This run uses the IHP SG13G2 PDK with a modified .lib file. The gates' delay, capacitance and power values were changed, so the results differ from those of the original IHP SG13G2. The other PDK files (.lef, .gds, wire RC) are unchanged.

[config.mk]
export PLATFORM = ihp-sg13g2
export DESIGN_NAME = alu_iter
export DESIGN_NICKNAME = d
export VERILOG_FILES = /design/src/rtl/alu_iter.sv
export SDC_FILE = /design/constraint.sdc
export NUM_CORES = 1
export LEC_CHECK = 0
export ABC_CLOCK_PERIOD_IN_PS = 4200
export BUFFER_PORTS_ARGS = -buffer_cell sg13g2_buf_1
export CAP_MARGIN = 10
export CORE_MARGIN = 25
export CORE_UTILIZATION = 40
export DETAILED_ROUTE_END_ITERATION = 6
export GPL_ROUTABILITY_DRIVEN = 1
export LIB_FILES = /design/modified/sg13g2_stdcell_typ_1p20V_25C.lib
export PLACE_DENSITY_LB_ADDON = 0.25
export SETUP_SLACK_MARGIN = 0.3
export SYNTH_ARGS = -nofsm -noshare
export SYNTH_HDL_FRONTEND = slang
export SYNTH_SLANG_ARGS = --single-unit
[constraint.sdc]
create_clock -name i_clk -period 4.2 [get_ports i_clk]
set_input_delay 0.84 -clock i_clk [delete_from_list [all_inputs] [get_ports i_clk]]
set_output_delay 0.84 -clock i_clk [all_outputs]
set_load 0.01 [all_outputs]
[src/rtl/alu_iter.sv]
// Execute-stage ALU with a valid/ready handshake. Logic, arithmetic and compare
// ops finish in one cycle; shifts go through a 1-bit-per-cycle serial shifter.
module alu_iter #(
   parameter int XLEN = 32
) (
   input  logic            i_clk,
   input  logic            i_rst_n,
   input  logic            i_valid,
   output logic            o_ready,
   input  logic [3:0]      i_alu_control,
   input  logic [XLEN-1:0] i_op_a,
   input  logic [XLEN-1:0] i_op_b,
   output logic            o_valid,
   output logic [XLEN-1:0] o_result,
   output logic            o_zero
);

   // state   | meaning
   // S_IDLE  | ready for a request; single-cycle ops complete from here
   // S_SHIFT | serial shift in progress, one bit per cycle, cnt_q bits left
   typedef enum logic {S_IDLE, S_SHIFT} state_t;
   typedef enum logic [1:0] {SH_SLL, SH_SRL, SH_SRA} sh_type_t;

   localparam logic [3:0] OP_ADD  = 4'b0000;
   localparam logic [3:0] OP_SUB  = 4'b0001;
   localparam logic [3:0] OP_SLL  = 4'b0010;
   localparam logic [3:0] OP_SLT  = 4'b0011;
   localparam logic [3:0] OP_SLTU = 4'b0100;
   localparam logic [3:0] OP_XOR  = 4'b0101;
   localparam logic [3:0] OP_SRL  = 4'b0110;
   localparam logic [3:0] OP_SRA  = 4'b0111;
   localparam logic [3:0] OP_OR   = 4'b1000;
   localparam logic [3:0] OP_AND  = 4'b1001;
   localparam logic [3:0] OP_LUI  = 4'b1010;

   state_t          state_q, state_d;
   sh_type_t        sh_type_q, sh_type_d;
   logic [4:0]      cnt_q, cnt_d;
   logic [XLEN-1:0] acc_q, acc_d;
   logic [XLEN-1:0] result_q, result_d;
   logic            zero_q, zero_d;
   logic            valid_q, valid_d;

   logic            accept;
   logic            is_shift;
   logic [4:0]      shamt;
   sh_type_t        req_sh_type;
   logic [XLEN-1:0] alu_res;
   logic [XLEN-1:0] acc_step;

   assign shamt  = i_op_b[4:0];
   assign accept = i_valid && (state_q == S_IDLE);

   always_comb begin
      is_shift    = 1'b0;
      req_sh_type = SH_SLL;
      case (i_alu_control)
         OP_SLL: begin is_shift = 1'b1; req_sh_type = SH_SLL; end
         OP_SRL: begin is_shift = 1'b1; req_sh_type = SH_SRL; end
         OP_SRA: begin is_shift = 1'b1; req_sh_type = SH_SRA; end
         default: ;
      endcase
   end

   // Shift ops only reach this path with shamt=0, where the result is op_a.
   always_comb begin
      alu_res = '0;
      case (i_alu_control)
         OP_ADD:  alu_res = i_op_a + i_op_b;
         OP_SUB:  alu_res = i_op_a - i_op_b;
         OP_SLT:  alu_res = {{(XLEN-1){1'b0}}, ($signed(i_op_a) < $signed(i_op_b))};
         OP_SLTU: alu_res = {{(XLEN-1){1'b0}}, (i_op_a < i_op_b)};
         OP_XOR:  alu_res = i_op_a ^ i_op_b;
         OP_OR:   alu_res = i_op_a | i_op_b;
         OP_AND:  alu_res = i_op_a & i_op_b;
         OP_LUI:  alu_res = i_op_b;
         OP_SLL, OP_SRL, OP_SRA: alu_res = i_op_a;
         default: alu_res = '0;
      endcase
   end

   always_comb begin
      acc_step = acc_q;
      case (sh_type_q)
         SH_SLL:  acc_step = {acc_q[XLEN-2:0], 1'b0};
         SH_SRL:  acc_step = {1'b0, acc_q[XLEN-1:1]};
         SH_SRA:  acc_step = {acc_q[XLEN-1], acc_q[XLEN-1:1]};
         default: acc_step = acc_q;
      endcase
   end

   always_ff @(posedge i_clk) begin
      if (!i_rst_n) state_q <= S_IDLE;
      else          state_q <= state_d;
   end

   always_comb begin
      state_d = state_q;
      case (state_q)
         S_IDLE:  if (accept && is_shift && (shamt != 5'd0)) state_d = S_SHIFT;
         S_SHIFT: if (cnt_q == 5'd1) state_d = S_IDLE;
         default: state_d = S_IDLE;
      endcase
   end

   always_comb begin
      o_ready = (state_q == S_IDLE);
   end

   always_comb begin
      sh_type_d = sh_type_q;
      cnt_d     = cnt_q;
      acc_d     = acc_q;
      result_d  = result_q;
      zero_d    = zero_q;
      valid_d   = 1'b0;
      case (state_q)
         S_IDLE: begin
            if (accept) begin
               if (is_shift && (shamt != 5'd0)) begin
                  acc_d     = i_op_a;
                  cnt_d     = shamt;
                  sh_type_d = req_sh_type;
               end else begin
                  result_d = alu_res;
                  zero_d   = (alu_res == '0);
                  valid_d  = 1'b1;
               end
            end
         end
         S_SHIFT: begin
            acc_d = acc_step;
            cnt_d = cnt_q - 5'd1;
            if (cnt_q == 5'd1) begin
               result_d = acc_step;
               zero_d   = (acc_step == '0);
               valid_d  = 1'b1;
            end
         end
         default: ;
      endcase
   end

   always_ff @(posedge i_clk) begin
      if (!i_rst_n) begin
         sh_type_q <= SH_SLL;
         cnt_q     <= '0;
         acc_q     <= '0;
         result_q  <= '0;
         zero_q    <= 1'b1;
         valid_q   <= 1'b0;
      end else begin
         sh_type_q <= sh_type_d;
         cnt_q     <= cnt_d;
         acc_q     <= acc_d;
         result_q  <= result_d;
         zero_q    <= zero_d;
         valid_q   <= valid_d;
      end
   end

   assign o_valid  = valid_q;
   assign o_result = result_q;
   assign o_zero   = zero_q;

endmodule

[ihp-sg13g2_excerpts/config.mk]
# Some lines of ihp-sg13g2/config.mk
# A value set with ?= is a default, which the design's own settings replace.
export DONT_USE_CELLS += \
sg13g2_lgcp_1 \
sg13g2_sighold \
sg13g2_slgcp_1 \
sg13g2_dfrbp_2
export IO_PLACER_V ?= Metal2
export IO_PLACER_H ?= Metal3
export MIN_ROUTING_LAYER    ?= Metal2
export MAX_ROUTING_LAYER    ?= Metal5
[ihp-sg13g2_excerpts/tech.lef]
# Some lines of ihp-sg13g2/lef/sg13g2_tech.lef
LAYER Metal2
  TYPE ROUTING ;
  DIRECTION VERTICAL ;
  PITCH 0.48 ;
  WIDTH 0.20 ;
END Metal2
LAYER Metal3
  TYPE ROUTING ;
  DIRECTION HORIZONTAL ;
  PITCH 0.42 ;
  WIDTH 0.20 ;
END Metal3
LAYER Metal4
  TYPE ROUTING ;
  DIRECTION VERTICAL ;
  PITCH 0.48 ;
  WIDTH 0.20 ;
END Metal4
LAYER Metal5
  TYPE ROUTING ;
  DIRECTION HORIZONTAL ;
  PITCH 0.42 ;
  WIDTH 0.20 ;
END Metal5
# Some lines of ihp-sg13g2/lef/sg13g2_stdcell.lef
SITE CoreSite
  CLASS CORE ;
  SIZE 0.48 BY 3.78 ;
END CoreSite
[ihp-sg13g2_excerpts/setRC.tcl]
# Some lines of ihp-sg13g2/setRC.tcl
# Resistance in kohm and capacitance in pF, per um of wire. Final timing uses extracted values instead.
set_layer_rc -layer Metal2 -resistance 2.53519E-03 -capacitance 1.69121E-04
set_layer_rc -layer Metal3 -resistance 1.54329E-03 -capacitance 1.82832E-04
set_layer_rc -layer Metal4 -resistance 6.31424E-04 -capacitance 1.66454E-04
set_layer_rc -layer Metal5 -resistance 6.84051E-04 -capacitance 8.57431E-05
set_wire_rc -signal -resistance 2.07259E-03 -capacitance 1.73072E-04
set_wire_rc -clock -resistance 2.48603E-03 -capacitance 1.44812E-04
[ihp-sg13g2_excerpts/modified/cells.lib]
/* modified .lib: these are not the original PDK's values */
/* An excerpt, not the whole library; the values are the modified ones that the flow read. It holds,
   for a selection of cell families, the type with the most total area after synthesis. It also
   covers part of the worst setup path after synthesis. Some of that path's arcs have their delay
   table, with only the index points near the path's slews and loads. Where several tables fit an
   arc's edges, the slowest sets its delay; tables that set no delay on this path are left out.
   Further tables are examples, with their first few index points only. Other cells, attributes and
   tables are omitted. */
/* /design/modified/sg13g2_stdcell_typ_1p20V_25C.lib (modified) */
library (sg13g2_stdcell_typ_1p20V_25C) {
  delay_model : table_lookup;
  capacitive_load_unit (1,pf);
  leakage_power_unit : "1pW";
  time_unit : "1ns";
  voltage_unit : "1V";
  nom_voltage : 1.2;
  power_lut_template (POWER_7x7ds1) {
    variable_1 : input_transition_time;
    variable_2 : total_output_net_capacitance;
  }
  lu_table_template (TIMING_DELAY_7x7ds1) {
    variable_1 : input_net_transition;
    variable_2 : total_output_net_capacitance;
  }
  power_lut_template (passive_POWER_7x1ds1) {
    variable_1 : input_transition_time;
  }
  cell (sg13g2_a21o_2) {
    area : 14.5152;
    pin (X) {
      direction : "output";
      function : "((A1*A2)+B1)";
      timing () {
        related_pin : "A2";
        timing_sense : positive_unate;
        timing_type : combinational;
        when : "!B1";
        cell_rise (TIMING_DELAY_7x7ds1) {
          index_1 ("0.174, 0.3294");
          index_2 ("0.001, 0.0468");
          values ( \
            "0.212605, 0.325269", \
            "0.267605, 0.38488" \
          );
        }
        cell_fall (TIMING_DELAY_7x7ds1) {
          index_1 ("0.0186, 0.0966");
          index_2 ("0.001, 0.0468");
          values ( \
            "0.178474, 0.288388", \
            "0.223998, 0.333995" \
          );
        }
      }
    }
    pin (A1) {
      direction : "input";
      capacitance : 0.00385531;
    }
    pin (A2) {
      direction : "input";
      capacitance : 0.00384687;
    }
    pin (B1) {
      direction : "input";
      capacitance : 0.00365554;
    }
  }
  cell (sg13g2_a21oi_1) {
    area : 9.072;
    cell_leakage_power : 62.9624;
    pin (Y) {
      direction : "output";
      function : "!((A1*A2)+B1)";
    }
    pin (A1) {
      direction : "input";
      capacitance : 0.00400851;
    }
    pin (A2) {
      direction : "input";
      capacitance : 0.00405582;
    }
    pin (B1) {
      direction : "input";
      capacitance : 0.00382813;
    }
  }
  cell (sg13g2_and2_1) {
    area : 9.072;
    cell_leakage_power : 88.0704;
    pin (X) {
      direction : "output";
      function : "(A*B)";
      timing () {
        related_pin : "A";
        timing_sense : positive_unate;
        timing_type : combinational;
        cell_rise (TIMING_DELAY_7x7ds1) {
          index_1 ("0.0186, 0.0966");
          index_2 ("0.001, 0.0234");
          values ( \
            "0.0596677, 0.121574", \
            "0.0886385, 0.151421" \
          );
        }
      }
    }
    pin (A) {
      direction : "input";
      capacitance : 0.00254256;
    }
    pin (B) {
      direction : "input";
      capacitance : 0.00253612;
    }
  }
  cell (sg13g2_buf_1) {
    area : 7.2576;
    cell_leakage_power : 101.492;
    pin (X) {
      direction : "output";
      function : "A";
    }
    pin (A) {
      direction : "input";
      capacitance : 0.00262553;
    }
  }
  cell (sg13g2_buf_4) {
    area : 14.5152;
    pin (X) {
      direction : "output";
      function : "A";
      timing () {
        related_pin : "A";
        timing_sense : positive_unate;
        timing_type : combinational;
        cell_rise (TIMING_DELAY_7x7ds1) {
          index_1 ("0.0186, 0.0966, 0.174, 0.3294, 0.6408");
          index_2 ("0.001, 0.0936");
          values ( \
            "0.0814921, 0.168443", \
            "0.129446, 0.217757", \
            "0.163379, 0.254534", \
            "0.213918, 0.311244", \
            "0.287958, 0.39516" \
          );
        }
      }
    }
    pin (A) {
      direction : "input";
      capacitance : 0.00429449;
    }
  }
  cell (sg13g2_dfrbpq_1) {
    area : 48.9888;
    cell_leakage_power : 408.413;
    pin (Q) {
      direction : "output";
      function : "IQ";
      timing () {
        related_pin : "CLK";
        timing_sense : non_unate;
        timing_type : rising_edge;
        cell_rise (TIMING_DELAY_7x7ds1) {
          index_1 ("0.0186, 0.0966, 0.174");
          index_2 ("0.001, 0.0234");
          values ( \
            "0.12505, 0.177245", \
            "0.155106, 0.207762", \
            "0.175642, 0.2282" \
          );
        }
      }
    }
    pin (CLK) {
      direction : "input";
      capacitance : 0.00304665;
      internal_power () {
        rise_power (passive_POWER_7x1ds1) {
          index_1 ("0.0186, 0.0966, 0.174");
          values ( \
            "0.0113782, 0.0109803, 0.0110075" \
          );
        }
      }
    }
    pin (D) {
      direction : "input";
      capacitance : 0.00156158;
    }
    pin (RESET_B) {
      direction : "input";
      capacitance : 0.00559533;
    }
    ff (IQ,IQN) {
      clear : "RESET_B'";
      clocked_on : "CLK";
      next_state : "D";
    }
  }
  cell (sg13g2_inv_1) {
    area : 5.4432;
    cell_leakage_power : 35.9118;
    pin (Y) {
      direction : "output";
      function : "!(A)";
      timing () {
        related_pin : "A";
        timing_sense : negative_unate;
        timing_type : combinational;
        cell_rise (TIMING_DELAY_7x7ds1) {
          index_1 ("0.0186, 0.0966");
          index_2 ("0.001, 0.0234, 0.039");
          values ( \
            "0.0275567, 0.113762, 0.171704", \
            "0.0533768, 0.170688, 0.230938" \
          );
        }
      }
    }
    pin (A) {
      direction : "input";
      capacitance : 0.00326889;
    }
  }
  cell (sg13g2_mux2_1) {
    area : 18.144;
    cell_leakage_power : 162.584;
    pin (X) {
      direction : "output";
      function : "(!S*A0)+(S*A1)";
      timing () {
        related_pin : "A0";
        timing_sense : positive_unate;
        timing_type : combinational;
        cell_rise (TIMING_DELAY_7x7ds1) {
          index_1 ("0.0186, 0.0966, 0.174");
          index_2 ("0.001, 0.0234, 0.039");
          values ( \
            "0.0972031, 0.184091, 0.238706", \
            "0.140898, 0.228195, 0.282929", \
            "0.170631, 0.259027, 0.313937" \
          );
        }
      }
    }
    pin (A0) {
      direction : "input";
      capacitance : 0.0035313;
    }
    pin (A1) {
      direction : "input";
      capacitance : 0.00366345;
    }
    pin (S) {
      direction : "input";
      capacitance : 0.00641389;
    }
  }
  cell (sg13g2_nand2_1) {
    area : 7.2576;
    cell_leakage_power : 59.3093;
    pin (Y) {
      direction : "output";
      function : "!(A*B)";
      timing () {
        related_pin : "A";
        timing_sense : negative_unate;
        timing_type : combinational;
        cell_rise (TIMING_DELAY_7x7ds1) {
          index_1 ("0.0186, 0.0966, 0.174");
          index_2 ("0.001, 0.0234, 0.039");
          values ( \
            "0.0181744, 0.0694882, 0.104077", \
            "0.0349645, 0.10361, 0.139433", \
            "0.0433434, 0.130646, 0.170747" \
          );
        }
      }
      internal_power () {
        related_pin : "B";
        rise_power (POWER_7x7ds1) {
          index_1 ("0.0186, 0.0966, 0.174");
          index_2 ("0.001, 0.0234");
          values ( \
            "0.0028005, 0.00301232", \
            "0.00258148, 0.00281688", \
            "0.00274851, 0.00272835" \
          );
        }
      }
    }
    pin (A) {
      direction : "input";
      capacitance : 0.00378057;
    }
    pin (B) {
      direction : "input";
      capacitance : 0.00390134;
    }
  }
  cell (sg13g2_nor2_1) {
    area : 7.2576;
    cell_leakage_power : 92.0451;
    pin (Y) {
      direction : "output";
      function : "!(A+B)";
    }
    pin (A) {
      direction : "input";
      capacitance : 0.00328393;
    }
    pin (B) {
      direction : "input";
      capacitance : 0.00315258;
    }
  }
  cell (sg13g2_nor2b_1) {
    area : 9.072;
    pin (Y) {
      direction : "output";
      function : "!(A+!B_N)";
      timing () {
        related_pin : "B_N";
        timing_sense : positive_unate;
        timing_type : combinational;
        cell_rise (TIMING_DELAY_7x7ds1) {
          index_1 ("0.0186, 0.0966");
          index_2 ("0.001, 0.0234");
          values ( \
            "0.0977712, 0.276351", \
            "0.143383, 0.3223" \
          );
        }
      }
    }
    pin (A) {
      direction : "input";
      capacitance : 0.00315736;
    }
    pin (B_N) {
      direction : "input";
      capacitance : 0.0024472;
    }
  }
  cell (sg13g2_nor2b_2) {
    area : 12.7008;
    pin (Y) {
      direction : "output";
      function : "!(A+!B_N)";
      timing () {
        related_pin : "A";
        timing_sense : negative_unate;
        timing_type : combinational;
        cell_fall (TIMING_DELAY_7x7ds1) {
          index_1 ("0.0186, 0.0966");
          index_2 ("0.001, 0.0468, 0.078");
          values ( \
            "0.027271, 0.103648, 0.152716", \
            "0.0534419, 0.16648, 0.219539" \
          );
        }
      }
    }
    pin (A) {
      direction : "input";
      capacitance : 0.00612538;
    }
    pin (B_N) {
      direction : "input";
      capacitance : 0.00289491;
    }
  }
  cell (sg13g2_o21ai_1) {
    area : 9.072;
    cell_leakage_power : 146.902;
    pin (Y) {
      direction : "output";
      function : "!((A1+A2)*B1)";
      timing () {
        related_pin : "A1";
        timing_sense : negative_unate;
        timing_type : combinational;
        cell_rise (TIMING_DELAY_7x7ds1) {
          index_1 ("0.0186, 0.0966");
          index_2 ("0.001, 0.0234");
          values ( \
            "0.0848887, 0.284006", \
            "0.121092, 0.325161" \
          );
        }
      }
      internal_power () {
        related_pin : "B1";
        rise_power (POWER_7x7ds1) {
          index_1 ("0.0186, 0.0966");
          index_2 ("0.001, 0.0234, 0.039");
          values ( \
            "0.00293444, 0.0038243, 0.00381109", \
            "0.00266869, 0.00341533, 0.00348286" \
          );
        }
      }
    }
    pin (A1) {
      direction : "input";
      capacitance : 0.00316926;
    }
    pin (A2) {
      direction : "input";
      capacitance : 0.00314016;
    }
    pin (B1) {
      direction : "input";
      capacitance : 0.00301705;
    }
  }
  cell (sg13g2_or2_1) {
    area : 9.072;
    cell_leakage_power : 78.1286;
    pin (X) {
      direction : "output";
      function : "(A+B)";
    }
    pin (A) {
      direction : "input";
      capacitance : 0.00227125;
    }
    pin (B) {
      direction : "input";
      capacitance : 0.00211335;
    }
  }
  cell (sg13g2_or3_1) {
    area : 12.7008;
    pin (X) {
      direction : "output";
      function : "(A+B+C)";
      timing () {
        related_pin : "A";
        timing_sense : positive_unate;
        timing_type : combinational;
        cell_rise (TIMING_DELAY_7x7ds1) {
          index_1 ("0.174, 0.3294");
          index_2 ("0.001, 0.0234, 0.039");
          values ( \
            "0.170546, 0.259028, 0.314877", \
            "0.222779, 0.314554, 0.369957" \
          );
        }
      }
    }
    pin (A) {
      direction : "input";
      capacitance : 0.00238669;
    }
    pin (B) {
      direction : "input";
      capacitance : 0.00232542;
    }
    pin (C) {
      direction : "input";
      capacitance : 0.00221083;
    }
  }
  cell (sg13g2_tiehi) {
    area : 7.2576;
    cell_leakage_power : 31.9364;
    pin (L_HI) {
      direction : "output";
      function : "1";
    }
  }
  cell (sg13g2_xnor2_1) {
    area : 14.5152;
    cell_leakage_power : 116.86;
    pin (Y) {
      direction : "output";
      function : "!(A^B)";
      timing () {
        related_pin : "A";
        timing_sense : non_unate;
        timing_type : combinational;
        cell_rise (TIMING_DELAY_7x7ds1) {
          index_1 ("0.0186, 0.0966");
          index_2 ("0.001, 0.0234");
          values ( \
            "0.0446048, 0.15286", \
            "0.067189, 0.179238" \
          );
        }
      }
    }
    pin (A) {
      direction : "input";
      capacitance : 0.0069148;
    }
    pin (B) {
      direction : "input";
      capacitance : 0.00625862;
    }
  }
}
The following results are with the modified .lib, not the original.
### Cells and area after synthesis, for the excerpt's cell types

Cells by type
* dfrbpq_1: count 74, total area 3625.2 µm²
* o21ai_1: count 208, total area 1887.0 µm²
* nand2_1: count 206, total area 1495.1 µm²
* a21oi_1: count 148, total area 1342.7 µm²
* nor2_1: count 184, total area 1335.4 µm²
* buf_1: count 156, total area 1132.2 µm²
* nor2b_1: count 60, total area 544.3 µm²
* and2_1: count 40, total area 362.9 µm²
* xnor2_1: count 24, total area 348.4 µm²
* mux2_1: count 19, total area 344.7 µm²
* inv_1: count 57, total area 310.3 µm²
* or2_1: count 30, total area 272.2 µm²
* buf_4: count 18, total area 261.3 µm²
* or3_1: count 17, total area 215.9 µm²
* nor2b_2: count 4, total area 50.8 µm²
* a21o_2: count 3, total area 43.5 µm²
* tiehi: count 1, total area 7.3 µm²
* other types (25): count 587, total area 6704.5 µm²
* all cells: count 1836, total area 20283.4 µm²

### Worst setup path after synthesis, arc by arc

Ideal clock, no wire load.

* kind: input to register
* arrival at the input port: 0.8400 ns

Arcs
* buf_4: timing arc A->X, edges rise->rise, input slew 0.0000 ns, fanout 9, load capacitance 0.0302 pF, cell delay 0.0974 ns
* nor2b_1: timing arc B_N->Y, edges rise->rise, input slew 0.0532 ns, fanout 1, load capacitance 0.0045 pF, cell delay 0.1458 ns
* buf_4: timing arc A->X, edges rise->rise, input slew 0.0850 ns, fanout 5, load capacitance 0.0176 pF, cell delay 0.1381 ns
* a221oi_1: timing arc A2->Y, edges rise->fall, input slew 0.0430 ns, fanout 1, load capacitance 0.0039 pF, cell delay 0.1120 ns
* a22oi_1: timing arc B2->Y, edges fall->rise, input slew 0.1154 ns, fanout 1, load capacitance 0.0045 pF, cell delay 0.1467 ns
* buf_4: timing arc A->X, edges rise->rise, input slew 0.1194 ns, fanout 10, load capacitance 0.0322 pF, cell delay 0.1695 ns
* nor2b_2: timing arc A->Y, edges rise->fall, input slew 0.0602 ns, fanout 3, load capacitance 0.0156 pF, cell delay 0.0717 ns
* a21o_2: timing arc A2->X, edges fall->fall, input slew 0.0627 ns, fanout 3, load capacitance 0.0190 pF, cell delay 0.2476 ns
* a221oi_1: timing arc A2->Y, edges fall->rise, input slew 0.0774 ns, fanout 1, load capacitance 0.0045 pF, cell delay 0.2451 ns
* buf_4: timing arc A->X, edges rise->rise, input slew 0.1866 ns, fanout 5, load capacitance 0.0204 pF, cell delay 0.1867 ns
* a221oi_1: timing arc A2->Y, edges rise->fall, input slew 0.0517 ns, fanout 3, load capacitance 0.0118 pF, cell delay 0.1681 ns
* a221oi_1: timing arc A2->Y, edges fall->rise, input slew 0.1699 ns, fanout 2, load capacitance 0.0086 pF, cell delay 0.3365 ns
* or3_1: timing arc A->X, edges rise->rise, input slew 0.2549 ns, fanout 1, load capacitance 0.0077 pF, cell delay 0.2246 ns
* a21oi_2: timing arc A1->Y, edges rise->fall, input slew 0.0627 ns, fanout 1, load capacitance 0.0039 pF, cell delay 0.0830 ns
* a221oi_1: timing arc B2->Y, edges fall->rise, input slew 0.0657 ns, fanout 2, load capacitance 0.0062 pF, cell delay 0.2439 ns
* a21o_2: timing arc A2->X, edges rise->rise, input slew 0.2107 ns, fanout 1, load capacitance 0.0082 pF, cell delay 0.2435 ns
* a21oi_2: timing arc A2->Y, edges rise->fall, input slew 0.0554 ns, fanout 1, load capacitance 0.0016 pF, cell delay 0.0784 ns

* arrival: 3.7784 ns
* required time: 4.0887 ns
* setup slack: 0.3103 ns

The following results are with the modified .lib, not the original.
==> results.cfg <==
[global_routing]
gr-total-overflow = 0
grt_pass1_wl_um = 93000
grt_max_degree = 17
grt_pass1_vias = 13722
grt_usage_pct = 10.4
antenna_found_initial = 0

[power]
seqPwrFrac_pct = 33.8
clkPwrFrac_pct = 35.1
power.density_nw_per_um2 = 138
p_comb_share_pct = 31.1
p_leak_nw = 1050
ir_worst_vdd_uv = 4120
netSwitchingFraction_pct = 26.5
p_sw_w = 0.000841
power.total_w = 0.00317
p_int_w = 0.00233

[detailed_routing]
wl_per_cell_um = 28.7
drt_iter0_markers = 1415
metal3RoutedLength_um = 26900
metal2_length_um = 29000
drtPass1Iterations = 5
avgViaCountPerCell = 6.73
wl_um = 61800
drc = 0
vias = 14516
postRouteAntennaNets = 0
dr_wl_metal4_um = 5800

[synth]
synth_top_area_share_pct = 17.9
syn_area_per_cell_sq_um = 11.0
synthTopCellsByArea = dfrbpq_1 18%, o21ai_1 9.3%, nand2_1 7.4%, a21oi_1 6.6%, nor2_1 6.6%
synthFlopType = dfrbpq_1
yosys.area_share.simple_pct = 39.1
synthCells = 1836
synth_comb_area_leader = simple AND/OR/NAND/NOR gates
synth-xor-area-share_pct = 3.15
synth_seq_area_share_pct = 17.9
synth_cell_types = 42
syn_area_sq_um = 20300
synthMuxAreaShare_pct = 1.70
synth_compound_area_share_pct = 26.5
yosysWarnings = 1
ys_ff_latch = 74
synth_top_cell_by_area = dfrbpq_1

[setup_path]
crit_required_ns = 4.47
worstPathMaxFanout = 5
r2r_start = sh_type_q[1]
path_class = in2reg
crit_path_start_kind = input pin
crit_start = i_op_b[0]
arrival_ns = 4.15
cp-end-kind = register

[die]
num_io_pins = 106
rows = 59
tapCellCount = 0
die-width_um = 275
initial_core_util_pct = 40.5
coreArea_sq_um = 50100
fp.dieArea_sq_um = 75700
die_h_um = 275

[outcome]
violations = fanout limit
status = finished, violations left

[clock_tree]
insertion_delay_ns = 0.38
cts_tree = built
cts_root_buf = buf_8
cts_max_path_buffers = 2
cts_max_level = 4
clk_pin_slew_ns = 0.03
numCtsBuffers = 17
cts.sinks = 74

[final_layout]
final_common_cell = buf_1
seq_area_sq_um = 3630
final_cell_mix = 401 x buf_1, 208 x o21ai_1, 206 x nand2_1, 183 x nor2_1, 146 x a21oi_1
nNetsFinal = 2223
areaGrowthSynthToFinish_pct = 13.5
drive_gt1_share_pct = 4.45
multi_input_area_sq_um = 14400
diodes = 0
nFillCells = 3290
postLayoutCellArea_sq_um = 23000

[timing]
slew_headroom_pct = 72.8
whs_ns = 0.238
final.setup.worst_slack_ns = 0.312
maxSlewViolCount = 0
period_share_pct = 92.6
worst_pin_slew_ns = 0.681
final.setup_skew_ns = 0.0186
drv_fanout = 1
setup_viol = 0
period_minus_slack_ns = 3.89
hold_viol = 0
rsz0062_at_grt = true
max_freq_mhz = 257

[place]
place_ws_ns = -0.161
io_buffer_count = 105
placed_cell_area_sq_um = 21900
routabilityCongestion = 0.550
hpwl_um = 52200

[worst_hold_path]
hold_path.class = reg2reg
hp-start = o_result[0]

[run]
max_cap_viol_count = 0
[metal layers]
layer,vias to the layer above,track usage (%),part of all wire [%]
Metal1,7030,-,-
Metal2,6675,25.1,47
Metal3,798,16.3,44
Metal4,13,1.05,9.4
Metal5,-,0,0.19
[timing repair]
action / in CTS / in global routing
gates resized for setup: 2 / 30
setup endpoints to repair: 3 / 5
pin swaps: 2 / 41
hold buffers: 0 / 0
setup buffers: 1 / 17
[final cells by class]
class / count / share of cell area [%]
multi-input cells: 1481 / 62.4
flip-flops and latches: 74 / 15.7
repair buffers: 444 / 14.6
clock buffers: 17 / 3.26
tie cells: 74 / 2.33
inverters: 60 / 1.47
clock inverters: 6 / 0.142
[critical path: stages]
cell	delay, ns
buf_16	0.06
a21o_2	0.20
a221oi_1	0.30
or4_1	0.29
a221oi_1	0.16
buf_2	0.17
or4_1	0.33
buf_2	0.13
buf_1	0.08
a221oi_1	0.24
nor4_2	0.12
buf_2	0.12
and4_1	0.08
o21ai_1	0.29
nand4_1	0.16
nor4_2	0.25
and4_1	0.18
a21o_1	0.15
[cell usage after synthesis, drive strengths merged, types with 20 or more instances]
cell type,number
nor2,185
o21ai,208
nor2b,64
nor4,30
a21oi,154
nand2b,73
nor3,96
xnor2,24
nand2,207
buf,220
a22oi,41
inv,60
xor2,20
dfrbpq,74
nand4,35
or2,30
nand3,69
a221oi,76
and2,40
a21o,40
[final timing paths]
check | to | slack (ns) | depth (start not counted)
worst max-delay path | o_zero | 0.31 | 18
worst min-delay path | o_result[0] | 0.24 | 2
worst max register to register | o_zero | 1.53 | 12
worst min register to register | o_result[0] | 0.24 | 2
[per-stage QoR]
stage,util (%),setup TNS [ns],instances
after floorplan,-,0,1909
after global placement,43.8,-0.133,2115
after detailed placement,43.8,-0.466,2115
after CTS,45.4,0,2139
after global routing,45.9,0,2156
final,45.9,0,2156
[kinds of logic (layout without fill, tap and decap cells)]
kind of cell	count (synthesis)	count (layout)
compound gates	519	519
other cells	1	74
buf+inv	280	527
simple gates	899	899
mux	19	19
xor+xnor	44	44
flops	74	74
[state kept, by name, summed over array words and instances (netlist names)]
name       count
acc_q         32
cnt_q          5
o_result      32
o_valid        1
o_zero         1
sh_type_q      2
state_q        1
[power by group through the flow]
stage               sequential (W)  combinational, W  clock, W
detailed placement         0.00108          0.000942         0
floorplan                  0.00108          0.000700         0
global route               0.00108           0.00106   0.00116
finish                     0.00107          0.000986   0.00111
global placement           0.00108          0.000933         0
CTS                        0.00107          0.000947   0.00113
Note: power is estimated with default switching activity, not from simulation.
